$ cat src/rtl/simon_serial_host.sv
// Host-side driver for the SIMON serial core port.
// Serialises a plaintext (and optionally a key) into the core's data_rdy
// command protocol, then collects the serial ciphertext returned under
// core_valid and presents it as a parallel word with a done pulse.
//
// Ports:
//   clk, reset        - rising-edge clock, synchronous active-high reset
//   start, load_key   - request pulse (sampled in IDLE) and key-load select
//   plaintext, key    - request payload, captured on an accepted start
//   busy, done        - transaction in flight / one-cycle completion pulse
//   timeout           - sticky abort flag, cleared by the next accepted start
//   ciphertext        - last captured result
//   core_data_rdy     - command to core: 0 idle, 1 plaintext, 2 key, 3 encrypt
//   core_data_in      - serial data bit to core, LSB first
//   core_debug        - debug select, fixed to ciphertext return
//   core_cipher_out   - serial ciphertext bit from core
//   core_valid        - qualifies core_cipher_out
module simon_serial_host #(
    parameter int unsigned BLOCK_W     = 32,
    parameter int unsigned KEY_W       = 64,
    parameter int unsigned TIMEOUT_CYC = 1024
) (
    input  logic               clk,
    input  logic               reset,
    input  logic               start,
    input  logic               load_key,
    input  logic [BLOCK_W-1:0] plaintext,
    input  logic [KEY_W-1:0]   key,
    output logic               busy,
    output logic               done,
    output logic               timeout,
    output logic [BLOCK_W-1:0] ciphertext,
    output logic [1:0]         core_data_rdy,
    output logic               core_data_in,
    output logic               core_debug,
    input  logic               core_cipher_out,
    input  logic               core_valid
);

    localparam int unsigned MAX_AB = (BLOCK_W > KEY_W) ? BLOCK_W : KEY_W;
    localparam int unsigned MAX_N  = (MAX_AB > TIMEOUT_CYC) ? MAX_AB : TIMEOUT_CYC;
    localparam int unsigned CNT_W  = $clog2(MAX_N) + 1;

    localparam logic [CNT_W-1:0] PT_LAST  = CNT_W'(BLOCK_W - 1);
    localparam logic [CNT_W-1:0] KEY_LAST = CNT_W'(KEY_W - 1);
    localparam logic [CNT_W-1:0] TO_LAST  = CNT_W'(TIMEOUT_CYC - 1);
    localparam logic [CNT_W-1:0] CNT_ONE  = CNT_W'(1);

    localparam logic [1:0] RDY_IDLE = 2'd0;
    localparam logic [1:0] RDY_PT   = 2'd1;
    localparam logic [1:0] RDY_KEY  = 2'd2;
    localparam logic [1:0] RDY_ENC  = 2'd3;

    typedef enum logic [2:0] {
        ST_IDLE,
        ST_LOAD_PT,
        ST_LOAD_KEY,
        ST_ENCRYPT,
        ST_DONE
    } state_e;

    state_e             state_q, state_d;
    logic [BLOCK_W-1:0] pt_shift_q, pt_shift_d;
    logic [KEY_W-1:0]   key_shift_q, key_shift_d;
    logic               lk_q, lk_d;
    logic [BLOCK_W-1:0] ct_shift_q, ct_shift_d;
    logic [CNT_W-1:0]   bit_cnt_q, bit_cnt_d;
    logic [CNT_W-1:0]   wait_cnt_q, wait_cnt_d;
    logic               busy_q, busy_d;
    logic               done_q, done_d;
    logic               timeout_q, timeout_d;
    logic [BLOCK_W-1:0] ciphertext_q, ciphertext_d;
    logic [1:0]         rdy_q, rdy_d;
    logic               data_in_q, data_in_d;

    // State and output registers
    always_ff @(posedge clk) begin
        if (reset) begin
            state_q      <= ST_IDLE;
            pt_shift_q   <= '0;
            key_shift_q  <= '0;
            lk_q         <= 1'b0;
            ct_shift_q   <= '0;
            bit_cnt_q    <= '0;
            wait_cnt_q   <= '0;
            busy_q       <= 1'b0;
            done_q       <= 1'b0;
            timeout_q    <= 1'b0;
            ciphertext_q <= '0;
            rdy_q        <= RDY_IDLE;
            data_in_q    <= 1'b0;
        end else begin
            state_q      <= state_d;
            pt_shift_q   <= pt_shift_d;
            key_shift_q  <= key_shift_d;
            lk_q         <= lk_d;
            ct_shift_q   <= ct_shift_d;
            bit_cnt_q    <= bit_cnt_d;
            wait_cnt_q   <= wait_cnt_d;
            busy_q       <= busy_d;
            done_q       <= done_d;
            timeout_q    <= timeout_d;
            ciphertext_q <= ciphertext_d;
            rdy_q        <= rdy_d;
            data_in_q    <= data_in_d;
        end
    end

    // Next state. Outputs are computed for the state being entered so that
    // the registered command and data bit line up with the registered state.
    always_comb begin
        state_d      = state_q;
        pt_shift_d   = pt_shift_q;
        key_shift_d  = key_shift_q;
        lk_d         = lk_q;
        ct_shift_d   = ct_shift_q;
        bit_cnt_d    = bit_cnt_q;
        wait_cnt_d   = wait_cnt_q;
        busy_d       = busy_q;
        done_d       = 1'b0;
        timeout_d    = timeout_q;
        ciphertext_d = ciphertext_q;
        rdy_d        = RDY_IDLE;
        data_in_d    = 1'b0;

        unique case (state_q)
            ST_IDLE: begin
                busy_d = 1'b0;
                if (start) begin
                    pt_shift_d  = plaintext;
                    key_shift_d = key;
                    lk_d        = load_key;
                    ct_shift_d  = '0;
                    bit_cnt_d   = '0;
                    wait_cnt_d  = '0;
                    timeout_d   = 1'b0;
                    busy_d      = 1'b1;
                    rdy_d       = RDY_PT;
                    data_in_d   = plaintext[0];
                    state_d     = ST_LOAD_PT;
                end
            end

            ST_LOAD_PT: begin
                if (bit_cnt_q == PT_LAST) begin
                    bit_cnt_d = '0;
                    if (lk_q) begin
                        rdy_d     = RDY_KEY;
                        data_in_d = key_shift_q[0];
                        state_d   = ST_LOAD_KEY;
                    end else begin
                        rdy_d      = RDY_ENC;
                        wait_cnt_d = '0;
                        state_d    = ST_ENCRYPT;
                    end
                end else begin
                    bit_cnt_d  = bit_cnt_q + CNT_ONE;
                    pt_shift_d = pt_shift_q >> 1;
                    rdy_d      = RDY_PT;
                    data_in_d  = pt_shift_q[1];
                end
            end

            ST_LOAD_KEY: begin
                if (bit_cnt_q == KEY_LAST) begin
                    bit_cnt_d  = '0;
                    wait_cnt_d = '0;
                    rdy_d      = RDY_ENC;
                    state_d    = ST_ENCRYPT;
                end else begin
                    bit_cnt_d   = bit_cnt_q + CNT_ONE;
                    key_shift_d = key_shift_q >> 1;
                    rdy_d       = RDY_KEY;
                    data_in_d   = key_shift_q[1];
                end
            end

            ST_ENCRYPT: begin
                rdy_d = RDY_ENC;
                if (core_valid) begin
                    // LSB-first return: each new bit enters at the MSB
                    ct_shift_d = {core_cipher_out, ct_shift_q[BLOCK_W-1:1]};
                    wait_cnt_d = '0;
                    if (bit_cnt_q == PT_LAST) begin
                        bit_cnt_d    = '0;
                        ciphertext_d = ct_shift_d;
                        done_d       = 1'b1;
                        busy_d       = 1'b0;
                        rdy_d        = RDY_IDLE;
                        state_d      = ST_DONE;
                    end else begin
                        bit_cnt_d = bit_cnt_q + CNT_ONE;
                    end
                end else if (wait_cnt_q == TO_LAST) begin
                    // Abort: keep previous ciphertext, flag and return idle
                    bit_cnt_d  = '0;
                    wait_cnt_d = '0;
                    timeout_d  = 1'b1;
                    done_d     = 1'b1;
                    busy_d     = 1'b0;
                    rdy_d      = RDY_IDLE;
                    state_d    = ST_IDLE;
                end else begin
                    wait_cnt_d = wait_cnt_q + CNT_ONE;
                end
            end

            ST_DONE: begin
                busy_d  = 1'b0;
                state_d = ST_IDLE;
            end

            default: begin
                state_d = ST_IDLE;
            end
        endcase
    end

    assign busy          = busy_q;
    assign done          = done_q;
    assign timeout       = timeout_q;
    assign ciphertext    = ciphertext_q;
    assign core_data_rdy = rdy_q;
    assign core_data_in  = data_in_q;
    assign core_debug    = 1'b0;

endmodule

$ cat config.mk
export PLATFORM = asap7
export DESIGN_NAME = simon_serial_host
export DESIGN_NICKNAME = d
export VERILOG_FILES = /design/src/rtl/simon_serial_host.sv
export SDC_FILE = /design/constraint.sdc
export NUM_CORES = 1
export LEC_CHECK = 0
export BUFFER_PORTS_ARGS = -buffer_cell BUFx2_ASAP7_75t_R
export CAP_MARGIN = 20
export CORE_ASPECT_RATIO = 0.75
export CORE_MARGIN = 1.2
export CORE_UTILIZATION = 45
export CORNER = BC
export CTS_BUF_LIST = BUFx4_ASAP7_75t_R BUFx8_ASAP7_75t_R
export DETAILED_ROUTE_END_ITERATION = 16
export GPL_TIMING_DRIVEN = 0
export PLACE_DENSITY = 0.71
export SYNTH_ARGS = -nofsm -noshare
export SYNTH_HDL_FRONTEND = slang
export SYNTH_SLANG_ARGS = --single-unit
$ cat constraint.sdc
# times in ps, capacitances in fF
create_clock -name clk -period 306 [get_ports clk]
set_clock_uncertainty 20 [all_clocks]
set_input_delay 15.3 -clock clk [delete_from_list [all_inputs] [get_ports clk]]
set_output_delay 15.3 -clock clk [all_outputs]
set_load 3 [all_outputs]
Word level (Yosys, flattened, before mapping). Cells that the tools add are included. Widths: inputs -> output; s select.

$add $sub $neg: 2. Eq/ne operators: 18. Mux-type cells: 54. Bitwise logic cells: 1. Reduce and logical (&&, ||, !) cells: 17.

Operators with widths (number): $mux 32 (4); $mux 64 (2); $pmux 32 s2 (2); $pmux 64 s2 (1); $mux 11 (10); $pmux 11 s4 (2); $add 11x1->11 const B (2); $mux 1 (18); $mux 3 (6); $ne 2x2->1 const B (9); $reduce_and 3->1 (6); $pmux 3 s4 (1); $eq 11x10->1 const B (1); $eq 11x5->1 const B (1); $eq 11x6->1 const B (1); $reduce_and 5->1 (2); $mux 2 (4); $pmux 2 s4 (1); $eq 3x2->1 const B (2); $ne 3x3->1 const B (2); $pmux 1 s3 (2); $reduce_bool 2->1 (3); $reduce_and 4->1 (1); $reduce_bool 4->1 (1); 8 further kinds (8).

Register bits after elaboration: 192. Bits of input ports: 102. Output and inout bits: 39. Word-level logic and storage cells: 105.

Longest topological paths before layout. Gate-level depths: netlist of the first run.

Depth in word-level cells: 4. Gate-level depth with buffers: 8. Mapped depth without buffers: 5.

Least setup slack after synthesis of the first run. Ideal clock, no wire load.

Path kind: reg-to-reg. Start: register bit_cnt_q[1]. End: register key_shift_q[2]. Library setup time: 13.4 ps. Data arrival time: 208.5 ps. Required time: 272.6 ps. Setup slack: 64.1 ps. Stages on the path, launching flop included: 7. Buffers on the path: 1. Clock period less this slack: 241.9 ps. Cell sequence: DFFHQNx1 OR5x2 OR4x1 OA21x2 BUFx6f OA211x2 AOI211x1.

Word-level cells in the longest chain between the ends: 3.

RTL lines: from (decl) (RTL line 67) `logic [CNT_W-1:0] bit_cnt_q, bit_cnt_d;`; from (signal assigned) (RTL line 98) `bit_cnt_q <= bit_cnt_d;`; $eq 11x6->1 (RTL line 165) `if (bit_cnt_q == KEY_LAST) begin`; $ne 2x2->1 (no source line); $reduce_and 3->1 (no source line); to (signal assigned) (RTL line 95) `key_shift_q <= key_shift_d;`; to (decl) (RTL line 64) `logic [KEY_W-1:0] key_shift_q, key_shift_d;`.

Every way passes these cells. A chain may end at the register's enable or synchronous reset.

Worst setup path in the final report of the first run.
Start: register bit_cnt_q[1]. End: register key_shift_q[43].

The elaborated chain is that of the path after synthesis.

==> results of run 1 <==
through the flow:
| step | instance area [sq um] | std cells |
|---|---|---|
| after floorplan | 136.5 | 973 |
| after global placement | 149.9 | 1222 |
| after detailed placement | 149.9 | 1222 |
| after CTS | 173.6 | 1508 |
| after global routing | 188.6 | 1714 |
| final | 188.6 | 1714 |
logic make-up (layout without fill, tap and decap cells):
| group | count (synthesis) | after routing |
|---|---|---|
| DFF | 190 | 190 |
| and+or+nand+nor | 301 | 301 |
| AOI/OAI and AO/OA | 316 | 316 |
| other | 1 | 1 |
| buffers and inverters | 165 | 796 |
cells in the final DEF (no fill, tap or decap), types with 12 or more instances in the layout:
master      n
BUFx8      18
AOI211x1   96
OA21x2     14
BUFx2     668
AOI21x1    33
OR3x1      79
INVx1      72
BUFx3      15
OR2x2      12
OA211x2   132
NAND2x1   140
NOR2x1     12
DFFHQNx1  190
registers in the layout (all words and copies together) (netlist names):
name,flops
bit_cnt_q,11
busy,1
ciphertext,32
core_data_in,1
core_data_rdy,2
ct_shift_q,31
done,1
key_shift_q,64
lk_q,1
pt_shift_q,31
state_q,3
timeout,1
wait_cnt_q,11
Yosys cell counts (all sizes together):
cell / number
AND5: 4
OAI22: 2
OR4: 13
AO32: 5
AO221: 1
OAI21: 8
AOI211: 96
TIELO: 1
OA31: 1
BUF: 93
AND3: 11
AO31: 7
OA211: 132
NAND2: 140
INV: 72
NOR2: 12
AOI22: 1
OR2: 14
AO22: 4
NAND3: 1
AOI21: 33
OR5: 5
OR3: 81
AO21: 12
AND2: 8
OA21: 14
DFFHQN: 190
NOR3: 1
AND4: 11
power groups by stage:
| stage | Clock (uW) | Combinational [uW] | Sequential, uW |
|---|---|---|---|
| after floorplan | 0 | 1000 | 1370 |
| after global placement | 0 | 1150 | 1380 |
| final | 697 | 1620 | 1360 |
| after global routing | 726 | 1690 | 1360 |
| after detailed placement | 0 | 1150 | 1380 |
| after CTS | 696 | 1390 | 1350 |
layer usage:
metal	vias up	part of all wire, %	global-route usage, %
M2	6508	40	23.42
M5	0	2.9	2.451
M6	0	0	0
M1	4739	-	-
M4	118	8.6	2.685
M3	699	49	17.82
M7	-	0	0
path summary, 6_finish.rpt:
kind,from,end,slack [ps],cells after the start
max reg2reg,bit_cnt_q[1],key_shift_q[43],12,8
min,key[1],key_shift_q[1],3,7
min reg2reg,pt_shift_q[18],pt_shift_q[18],20,1
max,bit_cnt_q[1],key_shift_q[43],12,8
layout make-up:
class	count	area, sq um
buffer	93	7.655
clock buffer	20	3.353
tap	110	3.208
multi-input combinational	617	70.29
clock inverter	12	1.866
timing repair buffer	599	43.67
fill	1344	108.9
inverter	72	3.149
sequential	190	55.40
tie	1	0.04374
critical path: cells and delay by family, from the launching register on:
| family | cells | cell delay (ps) |
|---|---|---|
| and+or+nand+nor | 2 | 84 |
| AOI/OAI and AO/OA | 3 | 71 |
| DFF | 1 | 53 |
| buffers and inverters | 3 | 52 |
==> results.cfg, run 1 <==
[cts]
clkSlewWorstSetupHoldPaths_ps = 16
clk_path_buf_depth = 2
cts_setup_buffers = 0
hold_buffers = 254
clock_sinks = 190
h-tree-depth = 4
ctsResizeCount = 0
numCtsBuffers = 17
clk_root_buffer_cell = BUFx4
insertion_delay_ps = 62
cts_tree = done

[layout]
utilization_pct = 63.41
nets = 1693
areaGrowthSynthToFinish_pct = 38.15
drive_gt1_share_pct = 56.48
n_antenna_cell = 0

[floorplanning]
num_rows = 55
die_x_um = 22.51
ios = 141
fp.coreArea_sq_um = 297.5
chipHeight_um = 17.49
start_util_pct = 45.90
die_area_sq_um = 393.6

[sta]
fin_crit_sh_pct = 96.03
maxSlewHeadroom_pct = 80.20
finalHoldViolCount = 0
fmax_mhz = 3403
slew_viol_final = 0
worst_pin_slew_ps = 63.36
finalSetupViolations = 0
setup_tns_ps = 0
rsz0062_at_grt = false
whs_ps = 3.169
min_period_ps = 293.9
setup_slack_ps = 12.14

[power_and_ir_drop]
ir_worst_vdd_mv = 6.783
p_seq_share_pct = 36.9
p_total_uw = 3677
power_density_mw_per_mm2 = 19490
internal_power_uw = 2394
sw_frac_of_total_pct = 34.91
p_switching_uw = 1284
leakage_uw = 0.1109
comb_power_share_pct = 44.2
clkPwrFrac_pct = 18.9

[synthesis]
synth_nets = 1075
synth_compound_area_share_pct = 31.50
yosysSeqAreaShare_pct = 40.58
synth-simple-area-share_pct = 19.98
synthXorXnorAreaFrac_pct = 0
synth_seq_cells = 190
ys_types = 37
synth_comb_area_leader = compound AO/OA/AOI/OAI gates
synth_cells = 973
synth.avg_cell_area_sq_um = 0.1403
synth_fa_ha_area_share_pct = 0
syn_area_sq_um = 136.5
yosys.area.top_type = DFFHQNx1
synth_top_area_share_pct = 40.58
synth_area_leaders = DFFHQNx1 (41%), AOI211x1 (12%), OA211x2 (11%), NAND2x1 (9.0%), OR3x1 (5.1%)
synth-warning-count = 1

[route]
avgViaCountPerCell = 7.039
via_count = 12060
wl_m4_um = 296
wl_m3_mm = 1.692
drt_wl_total_mm = 3.455
antenna_left = 0
drt-m2-wl_mm = 1.365
drc_errors = 0
dr.pass1.iters = 4
wl_per_cell_um = 2.016
drt_iter0_markers = 310

[critical_path]
crit_type = reg2reg
startpoint_type = register
worstPathCellList = OR5x2, OR4x1, OA21x2, BUFx6f, OA211x2, BUFx2, AOI211x1, BUFx2
path_common_cell = BUFx2
cp-end-kind = register
cp.arrival_ps = 325
required_ps = 337
slowest_stage = DFFHQNx1
cp_slowest_stage_delay_ps = 53
critical_path.max_fanout = 10

[placed_design]
dpl_worst_slack_ps = 47.45
dp_hpwl_mm = 2.070
io_buffers = 139
place.gp.congestion = 0.5576

[grt]
grt_max_degree = 18
grt_overflow_total = 0
first_global_vias = 10280
grt_use_total_pct = 9.489
grt_pass1_wl_mm = 4.940

[flow_run]
cap_violations = 0

[outcome]
status = completed

[min_path]
hp-class = in2reg
Power figures use the tool's default switching activity.
==> run 2, diff against run 1 <==
clock period = 310 ps   (was 306 ps; I/O delays follow)
==> run 2 against run 1 <==
Effect of this change:
- clock power down 2%
- cell area down 0.35%
- total power down 1.8%
- wire length about the same
- sequential cell count unchanged
- first-iteration DRC count down 4.8%
- global-route usage about the same
- utilization down 0.22 points
- die area unchanged
- register-to-register slack better by 4 ps
- largest cell class unchanged
- highest routed layer is now M7
==> results.cfg, run 2 (synthesis gave the netlist of run 1 again) <==
[critical_path]
worstPathCellList = OR5x2, OR4x1, OA21x2, BUFx6f, OA211x2, BUFx2, AOI211x1, BUFx2
required_ps = 342
critical_path.max_fanout = 10
cp_slowest_stage_delay_ps = 53
crit_buf_inv = 3
startpoint_type = register
cp-end-kind = register
crit_type = reg2reg
ff2ff_path_depth = 8
cpLargestDelayFamily = simple AND/OR/NAND/NOR gates
cp.arrival_ps = 326
worst-path-stages = 8
slowest_stage = DFFHQNx1
path_common_cell = BUFx2

[placed_design]
place.gp.congestion = 0.5576
placed_area_sq_um = 149.9
io_buffers = 139
dp.cells = 1222
dp_hpwl_mm = 2.070

[layout]
final_cells = 1705
final_area_sq_um = 188.0
top_register = key_shift_q
largest_reg_flops = 64
drive_gt1_share_pct = 56.24
layout_common_cells = BUFx2 (659), DFFHQNx1 (190), NAND2x1 (140)
final_common_cell = BUFx2
n_antenna_cell = 0
areaGrowthSynthToFinish_pct = 37.67
n_fill_cell = 1333
nets = 1684

[grt]
grt_use_total_pct = 9.487
grt_max_degree = 18
grt_overflow_total = 0
first_global_vias = 10270
grt_pass1_wl_mm = 4.939

[sta]
fmax_mhz = 3404
maxSlewHeadroom_pct = 80.13
rsz0062_at_grt = false
finalHoldViolCount = 0
min_period_ps = 293.8
worst_pin_slew_ps = 63.59
slew_viol_final = 0
fin_crit_sh_pct = 94.77
setup_tns_ps = 0
finalSetupViolations = 0

[floorplanning]
fp.coreArea_sq_um = 297.5
num_rows = 55
die_area_sq_um = 393.6
chipHeight_um = 17.49
ios = 141
start_util_pct = 45.90
die_x_um = 22.51

[cts]
numCtsBuffers = 17
cts_setup_buffers = 0
clk_path_buf_depth = 2
h-tree-depth = 4
insertion_delay_ps = 62
cts_tree = done
clkSlewWorstSetupHoldPaths_ps = 17
clock_sinks = 190
clk_root_buffer_cell = BUFx4

[flow_run]
cap_violations = 0

[route]
wl_m4_um = 289
avgViaCountPerCell = 7.023
drt_wl_total_mm = 3.453
via_count = 11980
drt_iter0_markers = 295
wl_m3_mm = 1.695
wl_per_cell_um = 2.025
drt-m2-wl_mm = 1.357
drc_errors = 0
dr.pass1.iters = 4
antenna_left = 0

[power_and_ir_drop]
ir_worst_vdd_mv = 6.293
leakage_uw = 0.1105
power_density_mw_per_mm2 = 19210

[min_path]
worstHoldPathCells = 7
hp-class = in2reg

[outcome]
status = completed
[run 2: changes by cell type in the layout (fill, tap and decap cells not counted)]
cell	delta
BUFx2	-9
[run 2: path summary, 6_finish.rpt]
check,from,endpoint,slack (ps)
min,key[1],key_shift_q[1],3
max reg2reg,bit_cnt_q[1],key_shift_q[60],16
min reg2reg,pt_shift_q[19],pt_shift_q[19],20
max,bit_cnt_q[1],key_shift_q[60],16
[run 2: worst reg2reg max path, stage delays in order, from the launching register on]
cell and delay, ps:
DFFHQNx1 53, OR5x2 50, OR4x1 36, OA21x2 34, BUFx6f 22, OA211x2 29, BUFx2 15, AOI211x1 10
BUFx2 16
[run 2: timing repair]
item | 4_1_cts | 5_1_grt
resized for setup | 0 | 0
hold buffers | 253 | 198
hold endpoints to repair | 117 | 65
[run 2: cell type report]
cell class / count / area (sq um) / share of cell area, %
buffer: 93 / 7.655 / 4.072
clock buffer: 20 / 3.353 / 1.784
clock inverter: 12 / 1.866 / 0.9928
inverter: 72 / 3.149 / 1.675
multi-input combinational: 617 / 70.29 / 37.39
sequential: 190 / 55.40 / 29.47
tap: 110 / 3.208 / 1.706
tie: 1 / 0.04374 / 0.02327
timing repair buffer: 590 / 43.01 / 22.88
[run 2: power breakdown]
group	total, uW	internal, uW	switching [uW]
sequential	1340	1230	113
combinational	1590	814	772
clock	685	309	376
[run 2: per-stage QoR]
stage / setup WS [ps] / utilization, % / hold WS, ps / power, uW
after detailed placement: 51.45 / 50.38 / 19.30 / 2504
final: 16.21 / 63.19 / 3.261 / 3611
after floorplan: 68.11 / - / 3.812 / 2340
after global routing: 10.48 / 63.19 / 0.7132 / 3710
after global placement: 52.20 / 50.38 / 19.32 / 2500
after CTS: 24.07 / 58.33 / -36.07 / 3395
[run 2: routing by layer]
layer / vias up / part of all wire [%] / global-route usage [%]
M1: 4721 / - / -
M2: 6384 / 39 / 23.41
M3: 735 / 49 / 17.82
M4: 129 / 8.4 / 2.685
M5: 4 / 3.1 / 2.451
M6: 2 / 0.029 / 0
M7: - / 0.058 / 0
